<file path="config.mk">
export PLATFORM = asap7
export DESIGN_NAME = serial_to_parallel_flat
export DESIGN_NICKNAME = d
export VERILOG_FILES = /design/src/rtl/serial_to_parallel_if.sv /design/src/rtl/serial_to_parallel.sv /design/src/flat_wrapper.sv
export SDC_FILE = /design/constraint.sdc
export NUM_CORES = 1
export LEC_CHECK = 0
export BUFFER_PORTS_ARGS = -buffer_cell BUFx2_ASAP7_75t_R
export CELL_PAD_IN_SITES_DETAIL_PLACEMENT = 0
export CELL_PAD_IN_SITES_GLOBAL_PLACEMENT = 1
export CORE_ASPECT_RATIO = 0.6
export CORE_UTILIZATION = 35
export CORNER = TC
export CTS_CLUSTER_DIAMETER = 25
export DETAILED_ROUTE_END_ITERATION = 8
export GPL_TIMING_DRIVEN = 0
export PLACE_DENSITY_LB_ADDON = 0.25
export SLEW_MARGIN = 20
export SYNTH_ARGS = -nofsm -noshare
export SYNTH_HDL_FRONTEND = slang
export SYNTH_SLANG_ARGS = --single-unit
</file>
<file path="constraint.sdc">
# times in ps, capacitances in fF
create_clock -name clock -period 420 [get_ports clock]
set_input_delay 84 -clock clock [delete_from_list [all_inputs] [get_ports clock]]
set_output_delay 84 -clock clock [all_outputs]
set_load 2 [all_outputs]
</file>
<file path="src/rtl/serial_to_parallel_if.sv">
// Handshake bundle for serial_to_parallel: serial bit input, word-length select,
// and the ready/valid word output with its overrun flag.
interface serial_to_parallel_if #(
  parameter int max_width = 16,
  parameter int wbits     = 5
);
  logic [wbits-1:0]     width;
  logic                 in_valid;
  logic                 in;
  logic                 out_ready;
  logic [max_width-1:0] data;
  logic                 out_valid;
  logic                 overrun;

  modport master (
    output width, in_valid, in, out_ready,
    input  data, out_valid, overrun
  );

  modport slave (
    input  width, in_valid, in, out_ready,
    output data, out_valid, overrun
  );
endinterface

</file>
<file path="src/rtl/serial_to_parallel.sv">
// Serial-to-parallel word assembler with a single-entry output register.
// Define SERIAL_TO_PARALLEL_MSB_FIRST_EN to place the first bit at the word MSB.
module serial_to_parallel #(
  parameter int max_width = 16,
  parameter int wbits     = 5
) (
  input logic                 clock,
  input logic                 reset,
  serial_to_parallel_if.slave bus
);
  localparam int CW = $clog2(max_width + 1);

  typedef enum logic {IDLE, SHIFT} state_t;

  state_t               state;
  logic [CW-1:0]        cnt;
  logic [CW-1:0]        eff_w;
  logic [max_width-1:0] shreg;
  logic [max_width-1:0] data_q;
  logic                 out_valid_q;
  logic                 overrun_q;

  logic [CW-1:0]        w_cur;
  logic [CW-1:0]        pos;
  logic                 last;
  logic [max_width-1:0] word_next;

  // Out-of-range word lengths (including zero) fall back to the full width.
  function automatic logic [CW-1:0] clamp_width(input logic [wbits-1:0] w);
    if (w == '0 || int'(w) > max_width) return CW'(max_width);
    return CW'(w);
  endfunction

  // The word length is latched on the first bit; later bits use the latched copy.
  always_comb begin
    w_cur = (state == IDLE) ? clamp_width(bus.width) : eff_w;
`ifdef SERIAL_TO_PARALLEL_MSB_FIRST_EN
    pos = w_cur - cnt - CW'(1);
`else
    pos = cnt;
`endif
    last      = (cnt == w_cur - CW'(1));
    word_next = shreg | (max_width'(bus.in) << pos);
  end

  always_ff @(posedge clock or posedge reset) begin
    if (reset) begin
      state       <= IDLE;
      cnt         <= '0;
      eff_w       <= '0;
      shreg       <= '0;
      data_q      <= '0;
      out_valid_q <= 1'b0;
      overrun_q   <= 1'b0;
    end else begin
      overrun_q <= 1'b0;
      if (out_valid_q && bus.out_ready) out_valid_q <= 1'b0;
      if (bus.in_valid) begin
        if (last) begin
          state <= IDLE;
          cnt   <= '0;
          shreg <= '0;
          // A finished word only lands if the register is empty or draining now.
          if (!out_valid_q || bus.out_ready) begin
            data_q      <= word_next;
            out_valid_q <= 1'b1;
          end else begin
            overrun_q <= 1'b1;
          end
        end else begin
          state <= SHIFT;
          cnt   <= cnt + CW'(1);
          shreg <= word_next;
          eff_w <= w_cur;
        end
      end
    end
  end

  assign bus.data      = data_q;
  assign bus.out_valid = out_valid_q;
  assign bus.overrun   = overrun_q;
endmodule

</file>
<file path="src/flat_wrapper.sv">
// flat-port wrapper written by rule: the top's interface ports become plain ports
module serial_to_parallel_flat 
#(
  parameter int max_width = 16,
  parameter int wbits     = 5
)
  (clock, reset, bus_width, bus_in_valid, bus_in, bus_out_ready, bus_data, bus_out_valid, bus_overrun);
  serial_to_parallel_if #(.max_width(max_width), .wbits(wbits)) bus_i ();
  input logic clock;
  input logic reset;
  input wire logic [$bits(bus_i.width)-1:0] bus_width;
  input wire logic [$bits(bus_i.in_valid)-1:0] bus_in_valid;
  input wire logic [$bits(bus_i.in)-1:0] bus_in;
  input wire logic [$bits(bus_i.out_ready)-1:0] bus_out_ready;
  output wire logic [$bits(bus_i.data)-1:0] bus_data;
  output wire logic [$bits(bus_i.out_valid)-1:0] bus_out_valid;
  output wire logic [$bits(bus_i.overrun)-1:0] bus_overrun;
  assign bus_i.width = bus_width;
  assign bus_i.in_valid = bus_in_valid;
  assign bus_i.in = bus_in;
  assign bus_i.out_ready = bus_out_ready;
  assign bus_data = bus_i.data;
  assign bus_out_valid = bus_i.out_valid;
  assign bus_overrun = bus_i.overrun;
  serial_to_parallel #(.max_width(max_width), .wbits(wbits)) u_core (.clock(clock), .reset(reset), .bus(bus_i));
endmodule
</file>
==> results summary, run 1 <==
The count of max-cap constraint violations is 0. The number of nets in the layout is between 300 and 400. In this run the worst setup path begins at u_core.state. The pin count of the biggest net entering global routing came out at 25. The proportion of layout cells with a drive suffix above 1 came out at roughly 36%. Setup repair after global routing left no endpoint under its margin.

The first-pass iteration count of the detailed router is 2. The congestion estimate from routability-driven global placement came to roughly 0.55. The overall power is about 0.78 mW.

The maximum ir drop on the vdd rail came out at 3.13 mV. The port buffer count came out at 27. The via count of the first global-routing pass is between 2000 and 2500. Global routing used roughly 6.2% of the available tracks.

Excluding fillers, the count of instances in the completed layout stands at just over 400. The number of buffers inserted for hold repair after clock tree synthesis came out at 0. The internal portion of the total power is around 0.46 mW. The cell count after synthesis came out at 266. The final count of negative-setup-slack endpoints is 0. The post-CTS setup-driven buffer insertion count is 0.

The number of core rows came out at 29. The DRC marker count from the first detailed-route iteration is between 90 and 100. The tree is rooted in a BUFx4. The detailed-route vias per instance is about 6.7. The clock latency of the later-clocked register in the worst-skew pair came out at about 57 ps.

The initial core utilization came out at a little over a third. The setup slack at placement is 25.0 ps. In this run the power spent charging and discharging nets is approximately 0.32 mW. The TritonCTS buffer count came out at 5. Compared with the post-synthesis result, the final layout area differs by 18.0%.

STA puts the critical path data arrival time at around 430 ps. The share of the core filled with cells in the final layout came out at a little over two fifths. The top cell types in the final layout, fill and taps aside, are 45 x DFFASRHQNx1, 45 x TIEHIx1, 41 x OA21x2. The required arrival time at the worst endpoint came out at ~460 ps.

The overall die area came out at 158 um^2. The number of inserted diodes is 0. In this run, the combinational gates consume 58.2% of the power. In this run, post-CTS repair resized a total of 0 instances.

The worst setup path is captured at a register. The count of boundary I/O pins came out at 28. The shortest clock period the worst path allows after layout is 394 ps.

The clock-pin slew on the worst setup and hold paths came out at approximately 25 ps. The ratio of final minimum period to clock period came out at a little over nine tenths. The number of different library cells in the post-synthesis netlist came out at 33. In this run the standard cell core region covers 106 um^2.

The setup TNS is 0 ps. The leakage power of the design is around 30 nW. The synthesized flop and latch total is 45. The wire length reported by the detailed router came out at 766 um. The average size of a mapped cell came out at around 0.15 um^2.

Based on the critical path, the design can be clocked at up to 2540 MHz. The HPWL after detailed placement came out at roughly 600 um. Once routing completed, OpenROAD measured the worst setup slack at 25.6 ps. The worst hold slack came out at about 43 ps. Summed over all instances, the cell type with the most area after synthesis is DFFASRHQNx1. Of the synthesized area, sequential elements account for between 40% and 50%. The first global-routing pass estimated roughly 1.2 mm of wire. In this run the vertical extent of the chip is between 10 and 15 um.

Summing all placed instances gives a cell area of roughly 45 um^2. The remaining max-slew budget at the tightest pin is between 60% and 70%. The portion of synthesized cell area occupied by the leading cell type is roughly 44%. The final number of max-transition violations came out at 0.

The number of nets still failing antenna checks after routing is 0. The clock tree from TritonCTS is built. Summing every instance area after synthesis gives a little under 40 um^2. Counting tap cells, the placed design contains a total of between 300 and 400 instances. The aggregate global routing overflow is 0.

STA classifies the critical path startpoint as a register. The run finished with clean final reports. Per report_power, the clock group accounts for 11.3% of the total.

The startpoint identified for the worst register-to-register timing path is u_core.state. The clock arrives with roughly 3.2 ps of skew. Ranked by total cell area, the synthesized netlist is headed by DFFASRHQNx1 44%, OA21x2 11%, AOI21x1 5.7%. The worst hold path belongs to the class in2async.

After detailed routing, the average wire length per cell comes to between 1.5 and 2 um. The share of total power consumed by net switching came out at 40.8%. The fraction of synthesis flops using an asynchronous set or reset pin is 100%. The post-route DRC violation count is 0.

The fraction of power consumed by sequential logic is a little under a third. The number of warnings printed during yosys synthesis is 1. The areal power density over the cells came out at about 17000 nW/um^2.

The maximum level of the CTS H-tree came out at 2. The maximum fanout along the worst path is 10. No sink is reached through more buffers than the 2 on the longest clock path. CTS saw 45 sinks. For this run, the leading register cell type out of synthesis is DFFASRHQNx1. The horizontal extent of the die is around 16 um. The critical path is of the reg2reg type.

The routed layout has around 2700 vias. The final hold violation count is 0. For the pin with the worst max-slew slack, the measured transition is between 100 and 150 ps. The summed area of non-filler cells in the final layout is ~46 um^2.
## cell usage after synthesis (2+ instances only)
cell type / instances
DFFASRHQNx1: 45
OA21x2: 41
INVx1: 35
OR3x1: 20
AOI21x1: 19
NOR2x1: 15
AND2x2: 13
AND3x1: 9
NAND2x1: 8
OAI21x1: 6
BUFx2: 5
OR2x2: 5
OR4x1: 5
AO21x1: 4
AO31x2: 4
XNOR2x2: 4
AOI22x1: 3
BUFx3: 3
BUFx6f: 3
OA31x2: 3
AND4x1: 2
AND5x1: 2
AO221x2: 2
## kinds of logic after synthesis
group | count (synthesis) | share of synthesized area, %
xor gates and xnor gates | 4 | 1.66
DFF | 45 | 44.0
AOI/OAI and AO/OA | 85 | 26.4
other | 1 | 0.113
buffers and inverters | 47 | 7.37
and+or+nand+nor | 84 | 20.5
## cell type report
| class | instances | area, um^2 |
|---|---|---|
| repair buffers | 28 | 2.29 |
| tie cells | 45 | 1.97 |
| inverters | 35 | 1.55 |
| flip-flops and latches | 45 | 17.1 |
| well taps | 58 | 1.69 |
| fillers | 567 | 60.4 |
| plain buffers | 12 | 1.33 |
| multi-input cells | 173 | 18.8 |
| clock buffers | 8 | 1.06 |
## routing by layer
metal / track usage (%) / routed length, um / vias to the layer above / part of all wire (%)
M3: 9.59 / 306 / 126 / 40
M7: 0 / 0 / - / 0
M6: 0 / 0 / 0 / 0
M4: 2.26 / 65 / 22 / 8.5
M2: 17.2 / 379 / 1547 / 49
M5: 1.41 / 15 / 0 / 2.0
M1: - / - / 1017 / -
## sequential cells by signal (all words and copies together), names as in the netlist
| name | cells |
|---|---|
| u_core.state | 1 |
| u_core.shreg | 16 |
| u_core.bus.data | 16 |
| u_core.bus.overrun | 1 |
| u_core.bus.out_valid | 1 |
| u_core.eff_w | 5 |
| u_core.cnt | 5 |
## power groups by stage
stage | logic (mW) | clock network, mW | registers (mW)
3_5_place_dp | 0.456 | 0 | 0.243
6_report | 0.455 | 0.0883 | 0.238
5_1_grt | 0.479 | 0.0935 | 0.242
3_3_place_gp | 0.454 | 0 | 0.242
2_1_floorplan | 0.388 | 0 | 0.238
4_1_cts | 0.458 | 0.0908 | 0.239
## worst paths after layout
kind / depth (start not counted) / slack [ps] / to
max in group asynchronous: 3 / 294 / u_core.eff_w[3]
hold reg to reg: 1 / 57 / u_core.eff_w[3]
min in group clock: 3 / 47 / u_core.bus.overrun
setup reg to reg: 8 / 26 / u_core.bus.data[8]
hold / removal: 2 / 43 / u_core.bus.data[11]
setup / recovery: 8 / 26 / u_core.bus.data[8]
## worst max-delay path: stages (launching register included)
cell and delay [ps]:
DFFASRHQNx1 84, INVx1 42, OA31x2 49, AND5x1 44, AND3x1 32, NOR3x1 38, BUFx3 41, OA21x2 28
AOI21x1 12
Power figures use the tool's default switching activity.
==> run 2, diff against run 1 <==
--- a/config.mk
+++ b/config.mk
@@ -9,9 +9,10 @@
 export CELL_PAD_IN_SITES_DETAIL_PLACEMENT = 0
 export CELL_PAD_IN_SITES_GLOBAL_PLACEMENT = 1
 export CORE_ASPECT_RATIO = 0.6
-export CORE_UTILIZATION = 35
+export CORE_UTILIZATION = 48
 export CORNER = TC
 export CTS_CLUSTER_DIAMETER = 25
+export CTS_CLUSTER_SIZE = 20
 export DETAILED_ROUTE_END_ITERATION = 8
 export GPL_TIMING_DRIVEN = 0
 export PLACE_DENSITY_LB_ADDON = 0.25
==> constraint.sdc (replaced) <==
# times in ps, capacitances in fF
create_clock -name clock -period 420 [get_ports clock]
set_input_delay 126 -clock clock [delete_from_list [all_inputs] [get_ports clock]]
set_output_delay 126 -clock clock [all_outputs]
set_load 2 [all_outputs]
==> run 2 against run 1 <==
Against the previous run:
- critical endpoint is now u_core.shreg[6]
- die area is 23% lower
- sequential share of layout area rose by 0.19 points
- maximum frequency down 0.26%
- hold slack better by 14 ps
- global-route usage up 1.7 points
- clock-buffer cell count unchanged
- routed wire length down 4.2%
- first-iteration DRC count decreased by 33%
- sequential power about the same
- setup slack got worse by 1.0 ps
==> results summary, run 2 (synthesized netlist as in run 1, its figures left out) <==
The run finished with clean final reports. The overall die area is 122 um^2 (-23%). In this run the worst setup path terminates at u_core.shreg[6]. The arrival time of data at the critical path endpoint came out at 435 ps (about the same).

The wire length reported by the detailed router is 734 um (-4.2%). The weighted congestion reported at the end of routability-driven placement came out at 0.574 (+5.1%). The clock-pin slew on the worst setup and hold paths is 25 ps (about the same). The critical path is of the reg2reg type.

The count of max-cap constraint violations is 0 (unchanged). The top cell types in the final layout, fill and taps aside, are 45 x DFFASRHQNx1, 45 x TIEHIx1, 41 x OA21x2. The post-detailed-placement cell area is 44.4 um^2 (-0.52%). The clock latency of the later-clocked register in the worst-skew pair is 58 ps (about the same). The number of nets still failing antenna checks after routing is 0 (unchanged). The aggregate global routing overflow is 0 (unchanged). Tracing the worst setup path back leads to its startpoint at u_core.state. The end of the worst register-to-register path is u_core.shreg[6]. The number of cells on the critical path is 9 (+1). The combined global-route utilization of all metal layers came out at 7.85% (+1.7 points). The DRC marker count from the first detailed-route iteration came out at 64 (-33%). The horizontal extent of the die came out at 13.6 um (-13%). The path class of the tightest hold or removal check is reg2reg.

The worst hold slack is 57.2 ps (+14.4 ps). In this run the clock root is driven by a BUFx4. The die height is 8.96 um (-12%). The number of inserted diodes was 0 (unchanged). The maximum fanout along the worst path is 10 (unchanged). The first-pass iteration count of the detailed router came out at 2 (unchanged). The post-CTS setup-driven buffer insertion count came out at 0 (unchanged).

Walking the worst path, the cells encountered are INVx1 -> OA31x2 -> XNOR2x2 -> AO221x2 -> AND2x2 -> AND3x1 -> BUFx6f -> BUFx12f -> AOI21x1. The leakage power of the design is 30.6 nW (unchanged). The number of buffers inserted for hold repair after clock tree synthesis is 0 (unchanged).

The via count of the first global-routing pass is 2396 (-0.83%). The final count of negative-setup-slack endpoints is 0 (unchanged). The core footprint came to 78.0 um^2 (-27%).

The total number of clock tree sinks came out at 45 (unchanged). The port buffer count is 27 (unchanged). The ratio of final minimum period to clock period came out at 94.1% (+0.24 points). The detailed-route vias per instance is 6.80 (+1.3%). The number of core rows was 25 (-14%). The M4 wirelength from detailed routing is 89 um (+37%). The relative area change from synthesis to final layout is 17.4%. The routed length on M2 is 336 um (-11%). The count of boundary I/O pins came out at 28 (unchanged).

The number of nets in the layout came out at 355 (unchanged). The initial core utilization is 49.7% (+13 points). The cell count after placement came out at 388 (-2.0%). The clock tree from TritonCTS is built. The pin slew with the least headroom to its limit came out at 103 ps (-5.99 ps). The average routed wire per standard cell came out at 1.85 um (-2.2%).

The maximum level of the CTS H-tree came to 2 (unchanged). The setup slack at placement was -19.4 ps (-44.3 ps). The worst register-to-register path begins at u_core.state.

The worst setup path is launched from a register. The post-route DRC violation count came to 0 (unchanged). The longest individual stage delay on the worst path was 83 ps (about the same). The cell type of the slowest stage on the worst timing path is DFFASRHQNx1. The required arrival time at the worst endpoint is 460 ps (about the same).

The pin count of the biggest net entering global routing came out at 25 (unchanged). The areal power density over the cells came to 17200 nW/um^2 (+0.55%). The final worst slack is 24.6 ps (-1.01 ps).

The worst setup path is captured at a register. The length of routed M3 wiring is 291 um (-4.9%). The remaining max-slew budget at the tightest pin is 67.7% (+1.9 points). The maximum clock rate came out at 2530 MHz (-0.26%). The maximum ir drop on the vdd rail is 3.20 mV (+2.3%). The post-CTS resize count is 0 (unchanged).

On the critical path the largest part of the delay comes from compound AO/OA/AOI/OAI gates. The length in cells of the worst reg-to-reg path was 9 (+1). The proportion of layout cells with a drive suffix above 1 was 36.1% (unchanged). The number of cells in the finished layout apart from fillers is 396 (-2.0%). The final number of max-transition violations was 0 (unchanged). The clock skew is 3.23 ps (+0.0521 ps). The final hold violation count is 0 (unchanged). The shortest clock period the worst path allows after layout is 395 ps (+1.01 ps). The TritonCTS buffer count came out at 5 (unchanged). The first-pass GRT wire length came out at 1.19 mm (-3.8%). The HPWL after detailed placement is 563 um (-3.5%). The number of buffers on the longest clock path came to 2 (unchanged). The number of buffer and inverter stages on the critical path came out at 3 (+1). The reg2reg setup slack is 25 ps (about the same). Setup repair after global routing left no endpoint under its margin. The total number of vias is 2692 (-0.74%). The summed area of non-filler cells in the final layout is 45.5 um^2 (-0.51%).
run 2: cell counts in the layout (fill, tap and decap cells not counted):
Identical to the previous run, type by type.
run 2: final cells by class:
type                    count  area [um^2]
flip-flops and latches     45         17.1
well taps                  50         1.46
repair buffers             28         2.29
inverters                  35         1.55
multi-input cells         173         18.8
fillers                   457         32.5
clock buffers               8         1.06
plain buffers              12         1.33
tie cells                  45         1.97
run 2: power by group:
group	internal, mW	switching [mW]	total [mW]
registers	0.205	0.0326	0.238
clock network	0.0474	0.0408	0.0882
logic	0.210	0.246	0.456
total	0.463	0.319	0.782
run 2: per-stage QoR:
stage,utilization [%],TNS (ps),power [mW]
6_report,58.3,0,0.782
5_1_grt,58.3,0,0.812
4_1_cts,58.3,0,0.784
3_5_place_dp,57.0,-252,0.697
3_3_place_gp,56.5,-209,0.692
2_1_floorplan,-,0,0.626
run 2: how the worst min path moves through the flow:
stage,start,end,slack [ps],depth (start not counted)
2_1_floorplan,u_core.eff_w[3],u_core.eff_w[3],55,1
3_5_place_dp,u_core.eff_w[3],u_core.eff_w[3],59,1
6_report,u_core.shreg[4],u_core.shreg[4],57,1
5_1_grt,u_core.shreg[11],u_core.shreg[11],59,1
3_3_place_gp,u_core.shreg[4],u_core.shreg[4],58,1
4_1_cts,u_core.shreg[4],u_core.shreg[4],58,1
run 2: worst reg2reg max path, stage delays in order, from the launching register on:
cell	delay, ps
DFFASRHQNx1	83
INVx1	45
OA31x2	51
XNOR2x2	38
AO221x2	43
AND2x2	33
AND3x1	23
BUFx6f	23
BUFx12f	24
AOI21x1	17
run 2: layer usage:
layer	vias up	share of wire (%)	global-route usage, %
M1	1018	-	-
M2	1483	46	21.9
M7	-	0	0
M5	0	2.2	1.69
M3	168	40	12.2
M4	23	12	3.03
M6	0	0	0
==> run 3, diff against run 2 <==
--- a/config.mk
+++ b/config.mk
@@ -5,11 +5,12 @@
 export SDC_FILE = /design/constraint.sdc
 export NUM_CORES = 1
 export LEC_CHECK = 0
+export ABC_AREA = 1
 export BUFFER_PORTS_ARGS = -buffer_cell BUFx2_ASAP7_75t_R
 export CELL_PAD_IN_SITES_DETAIL_PLACEMENT = 0
 export CELL_PAD_IN_SITES_GLOBAL_PLACEMENT = 1
 export CORE_ASPECT_RATIO = 0.6
-export CORE_UTILIZATION = 48
+export CORE_UTILIZATION = 49
 export CORNER = TC
 export CTS_CLUSTER_DIAMETER = 25
 export CTS_CLUSTER_SIZE = 20
@@ -20,3 +21,4 @@
 export SYNTH_ARGS = -nofsm -noshare
 export SYNTH_HDL_FRONTEND = slang
 export SYNTH_SLANG_ARGS = --single-unit
+export TNS_END_PERCENT = 30
==> run 3 against run 2 <==
Against the previous run:
- sequential cell count did not move
- setup slack got worse by 10 ps
- combinational power is 17% lower
- synthesized cell count grew 15%
- routed wire length grew 1.2%
- register-to-register slack got worse by 10 ps
- sequential power down 14%
- maximum frequency shrank 2.5%
- clock-buffer cell count shrank 2
- hold slack got worse by 2.3 ps
- clock power is 15% lower
- non-clock buffer count is 1 higher
- highest routed layer unchanged
==> results summary, run 3 <==
The clock latency of the later-clocked register in the worst-skew pair is 59 ps (about the same). The hold-critical path endpoint is u_core.eff_w[4]. The portion of the post-synthesis area used by sequential elements was 40.2% (-3.9 points). The via count of the first global-routing pass came out at 2519 (+5.1%).

The number of different library cells in the post-synthesis netlist was 31 (-6.1%). The category of the most critical setup path is reg2reg. The combined area of the multi-input logic cells came out at 21.5 um^2 (+15%). The portion of synthesized cell area occupied by the leading cell type is 40.2% (-3.9 points). The count of max-cap constraint violations came out at 0 (unchanged). The fraction of power consumed by sequential logic is 31.1% (+0.7 points). The number of warnings printed during yosys synthesis is 1 (unchanged).

The global-route track usage on M4 came out at 2.60% (-0.43 points). The areal power density over the cells came out at 13300 nW/um^2 (-22%). The first-pass GRT wire length came to 1.21 mm (+2.2%).

The share of total power consumed by net switching is 43.8% (+3.0 points). The arrival time of data at the critical path endpoint came out at 447 ps (+12 ps). The synthesized flop and latch total came out at 45 (unchanged). The flow ran to the end, and the final reports show no timing, DRC or antenna violations. The number of inserted diodes is 0 (unchanged). The maximum clock rate is 2470 MHz (-2.5%). The pin slew with the least headroom to its limit came out at 114 ps (+11.0 ps). STA classifies the critical path startpoint as a register.

The TritonCTS buffer count was 5 (unchanged). The length in cells of the worst reg-to-reg path is 12 (+3). The post-route DRC violation count was 0 (unchanged). The fraction of synthesis flops using an asynchronous set or reset pin came to 100% (unchanged). The average size of a mapped cell is 0.139 um^2 (-4.4%). The detailed-route vias per instance came out at 6.15 (-9.5%). The proportion of layout cells with a drive suffix above 1 came out at 25.8% (-10 points). The critical path goes through BUFx6f -> INVx5 -> NOR2x2 -> AOI21x1 -> NAND3x2 -> XOR2x1 -> XOR2x2 -> INVx3 -> NAND3x2 -> BUFx12f -> OAI21x1 -> NAND2x2. The cell internal power dissipation is 0.370 mW (-20%). The combined global-route utilization of all metal layers came out at 7.47% (-0.38 points).

The root buffer cell is BUFx4. The final number of max-transition violations came out at 0 (unchanged). The length of routed M3 wiring is 300 um (+3.1%).

The total area of sequential cells is 17.1 um^2 (unchanged). The remaining max-slew budget at the tightest pin came out at 64.3% (-3.4 points). The overall die area came to 129 um^2 (+6.0%). In the layout the commonest cells are 55 x INVx1, 45 x DFFASRHQNx1, 45 x TIEHIx1. The total number of vias came out at 2702 (+0.37%).

The longest individual stage delay on the worst path is 64 ps (-19 ps). The port buffer count came out at 27 (unchanged). The global routing M2 resource utilization is 20.9% (-1.0 points). The number of buffers on the longest clock path came to 2 (unchanged). The setup TNS is 0 ps (unchanged). The final hold violation count is 0 (unchanged).

The HPWL after detailed placement came out at 577 um (+2.4%). The wire length reported by the detailed router came out at 743 um (+1.2%). The number of cells in the finished layout apart from fillers is 439 (+11%).

The most frequent cell on the critical path is NAND3x2. The worst hold path cell count came to 1 (unchanged). The area of the mapped netlist was 42.5 um^2 (+9.6%). The number of nets in the layout is 396 (+12%). The leakage power of the design came out at 33.8 nW (+10%).

The horizontal extent of the die came out at 14.0 um (+3.1%). The final count of negative-setup-slack endpoints came out at 0 (unchanged). The M4 wirelength from detailed routing came out at 70 um (-21%). The global-route track usage on M3 came out at 11.3% (-0.89 points). The maximum level of the CTS H-tree is 2 (unchanged).

The core footprint came out at 84.2 um^2 (+7.9%). Setup repair after global routing left no endpoint under its margin. In this run the most critical hold path is launched from u_core.eff_w[4]. The critical path's top delay family is simple AND/OR/NAND/NOR gates. The aggregate global routing overflow is 0 (unchanged). The fill cell total of the finished layout is 463 (+1.3%).

The weighted congestion reported at the end of routability-driven placement is 0.549 (-4.3%). The number of buffer and inverter stages on the critical path came out at 4 (+1). The number of nets still failing antenna checks after routing is 0 (unchanged). Among all flip-flop cells after synthesis, the most frequent one is DFFASRHQNx1.

The relative area change from synthesis to final layout came out at 16.5%. Tracing the worst setup path back leads to its startpoint at u_core.state. The biggest area consumer among synthesized cells is DFFASRHQNx1. The average routed wire per standard cell is 1.69 um (-8.7%).

The library cell used most frequently in the layout, excluding fill and tap cells, is INVx1. The cell type of the slowest stage on the worst timing path is DFFASRHQNx1. The instance count of the mapped netlist is 305 (+15%).

The number of core rows came out at 26 (+4.0%). The maximum ir drop on the vdd rail was 2.94 mV (-8.2%). Sorting the synthesized cells by area gives the leading types as DFFASRHQNx1 40%, OAI21x1 7.1%, NAND3x1 6.4%. The number of buffers inserted for hold repair after clock tree synthesis came out at 0 (unchanged). STA classifies the critical path endpoint as a register. The pin count of the biggest net entering global routing is 24 (-4.0%).

The maximum fanout along the worst path was 10 (unchanged). The clock-pin slew on the worst setup and hold paths is 26 ps (about the same). The path class of the tightest hold or removal check is reg2reg. The worst hold slack came out at 54.9 ps (-2.25 ps).

The shortest clock period the worst path allows after layout is 406 ps (+10.2 ps). The first-pass iteration count of the detailed router came out at 3 (+1). After synthesis, the most frequently instantiated cells are 56 x INVx1, 45 x DFFASRHQNx1, 28 x NOR2x1, 27 x NAND2x1, 26 x OAI21x1. The count of boundary I/O pins came out at 28 (unchanged). The clock skew is 3.97 ps (+0.749 ps). The share of total power in the clock network is 11.4% (about the same). The required arrival time at the worst endpoint came out at 461 ps (about the same). M2 is the most crowded layer. The total number of clock tree sinks came to 45 (unchanged). The reg2reg setup slack is 14 ps (-10 ps). In this run the critical register-to-register path is captured at u_core.bus.data[2]. The net switching power is 0.289 mW (-9.4%).

The number of cells on the critical path is 12 (+3). The share of power burned in combinational logic is 57.5% (-0.8 points). The DRC marker count from the first detailed-route iteration is 63 (-1.6%).

The ratio of final minimum period to clock period came out at 96.6% (+2.4 points). The initial core utilization came to 50.5% (+0.79 points). INVx1 is the most common cell in the netlist.

In this run the critical register-to-register path is launched from u_core.state. The clock tree from TritonCTS is built. The cell count after placement was 430 (+11%). The routed length on M2 came out at 347 um (+3.3%). The die height is 9.21 um (+2.8%).
[run 3: changes by cell type after synthesis, moves of 5 or more]
cell     change
AO21x1       +6
AOI21x1      -8
INVx1       +21
NAND2x1     +19
NAND2x2      +9
NAND3x1     +16
NOR2x1      +13
OA21x2      -28
OAI21x1     +20
OR2x2        -5
OR3x1        -9
XOR2x2       +5
[run 3: per-stage QoR]
stage	cell area, um^2	setup WS [ps]	power (mW)	utilization (%)
after floorplan	44.4	21.0	0.533	-
after global placement	47.9	-29.4	0.582	56.9
after detailed placement	48.5	-32.2	0.587	57.6
after CTS	49.3	0.0949	0.662	58.6
after global routing	49.5	3.72	0.689	58.8
final	49.5	14.4	0.660	58.8
[run 3: how the worst max path moves through the flow]
stage                                endpoint
after global routing      u_core.bus.data[14]
after floorplan            u_core.bus.data[0]
after global placement    u_core.bus.data[14]
after CTS                  u_core.bus.data[3]
final                      u_core.bus.data[2]
after detailed placement   u_core.bus.data[3]
[run 3: kinds of logic (layout without fill, tap and decap cells)]
group,Yosys count,in the layout,synth area share [%]
buf+inv,69,107,8.99
compound gates,62,62,16.1
flops,45,45,40.2
other cells,1,45,0.103
simple gates,122,122,32.3
xor+xnor,6,6,2.30
[run 3: worst reg2reg max path, stage by stage, from the launching register on]
cell and delay [ps]:
DFFASRHQNx1 64, BUFx6f 26, INVx5 14, NOR2x2 20, AOI21x1 41, NAND3x2 23
XOR2x1 30, XOR2x2 46, INVx3 12, NAND3x2 42, BUFx12f 40, OAI21x1 16
NAND2x2 15
[run 3: final cells by class]
class,count,area share (%)
Inverter,58,5.33
Buffer,11,2.42
Tie cell,45,3.98
Multi-Input combinational cell,190,43.6
Timing Repair Buffer,30,5.45
Sequential cell,45,34.5
Tap cell,52,3.07
Clock inverter,2,0.324
Clock buffer,6,1.39
[run 3: layer usage]
layer,part of all wire (%),vias up
M2,47,1502
M6,0,0
M3,40,115
M7,0,-
M5,3.2,0
M1,-,1065
M4,9.4,20
[run 3: timing repair]
item / in CTS / in global routing
endpoints found under the setup margin: 0 / 25
setup buffers: 0 / 1
endpoints found under the hold margin: 0 / 0
resized for setup: 0 / 0
[run 3: power by group through the flow]
stage | Clock [mW] | Combinational, mW | Sequential, mW
final | 0.0753 | 0.379 | 0.205
after detailed placement | 0 | 0.377 | 0.210
after floorplan | 0 | 0.325 | 0.208
after CTS | 0.0768 | 0.378 | 0.207
after global routing | 0.0809 | 0.399 | 0.208
after global placement | 0 | 0.372 | 0.210
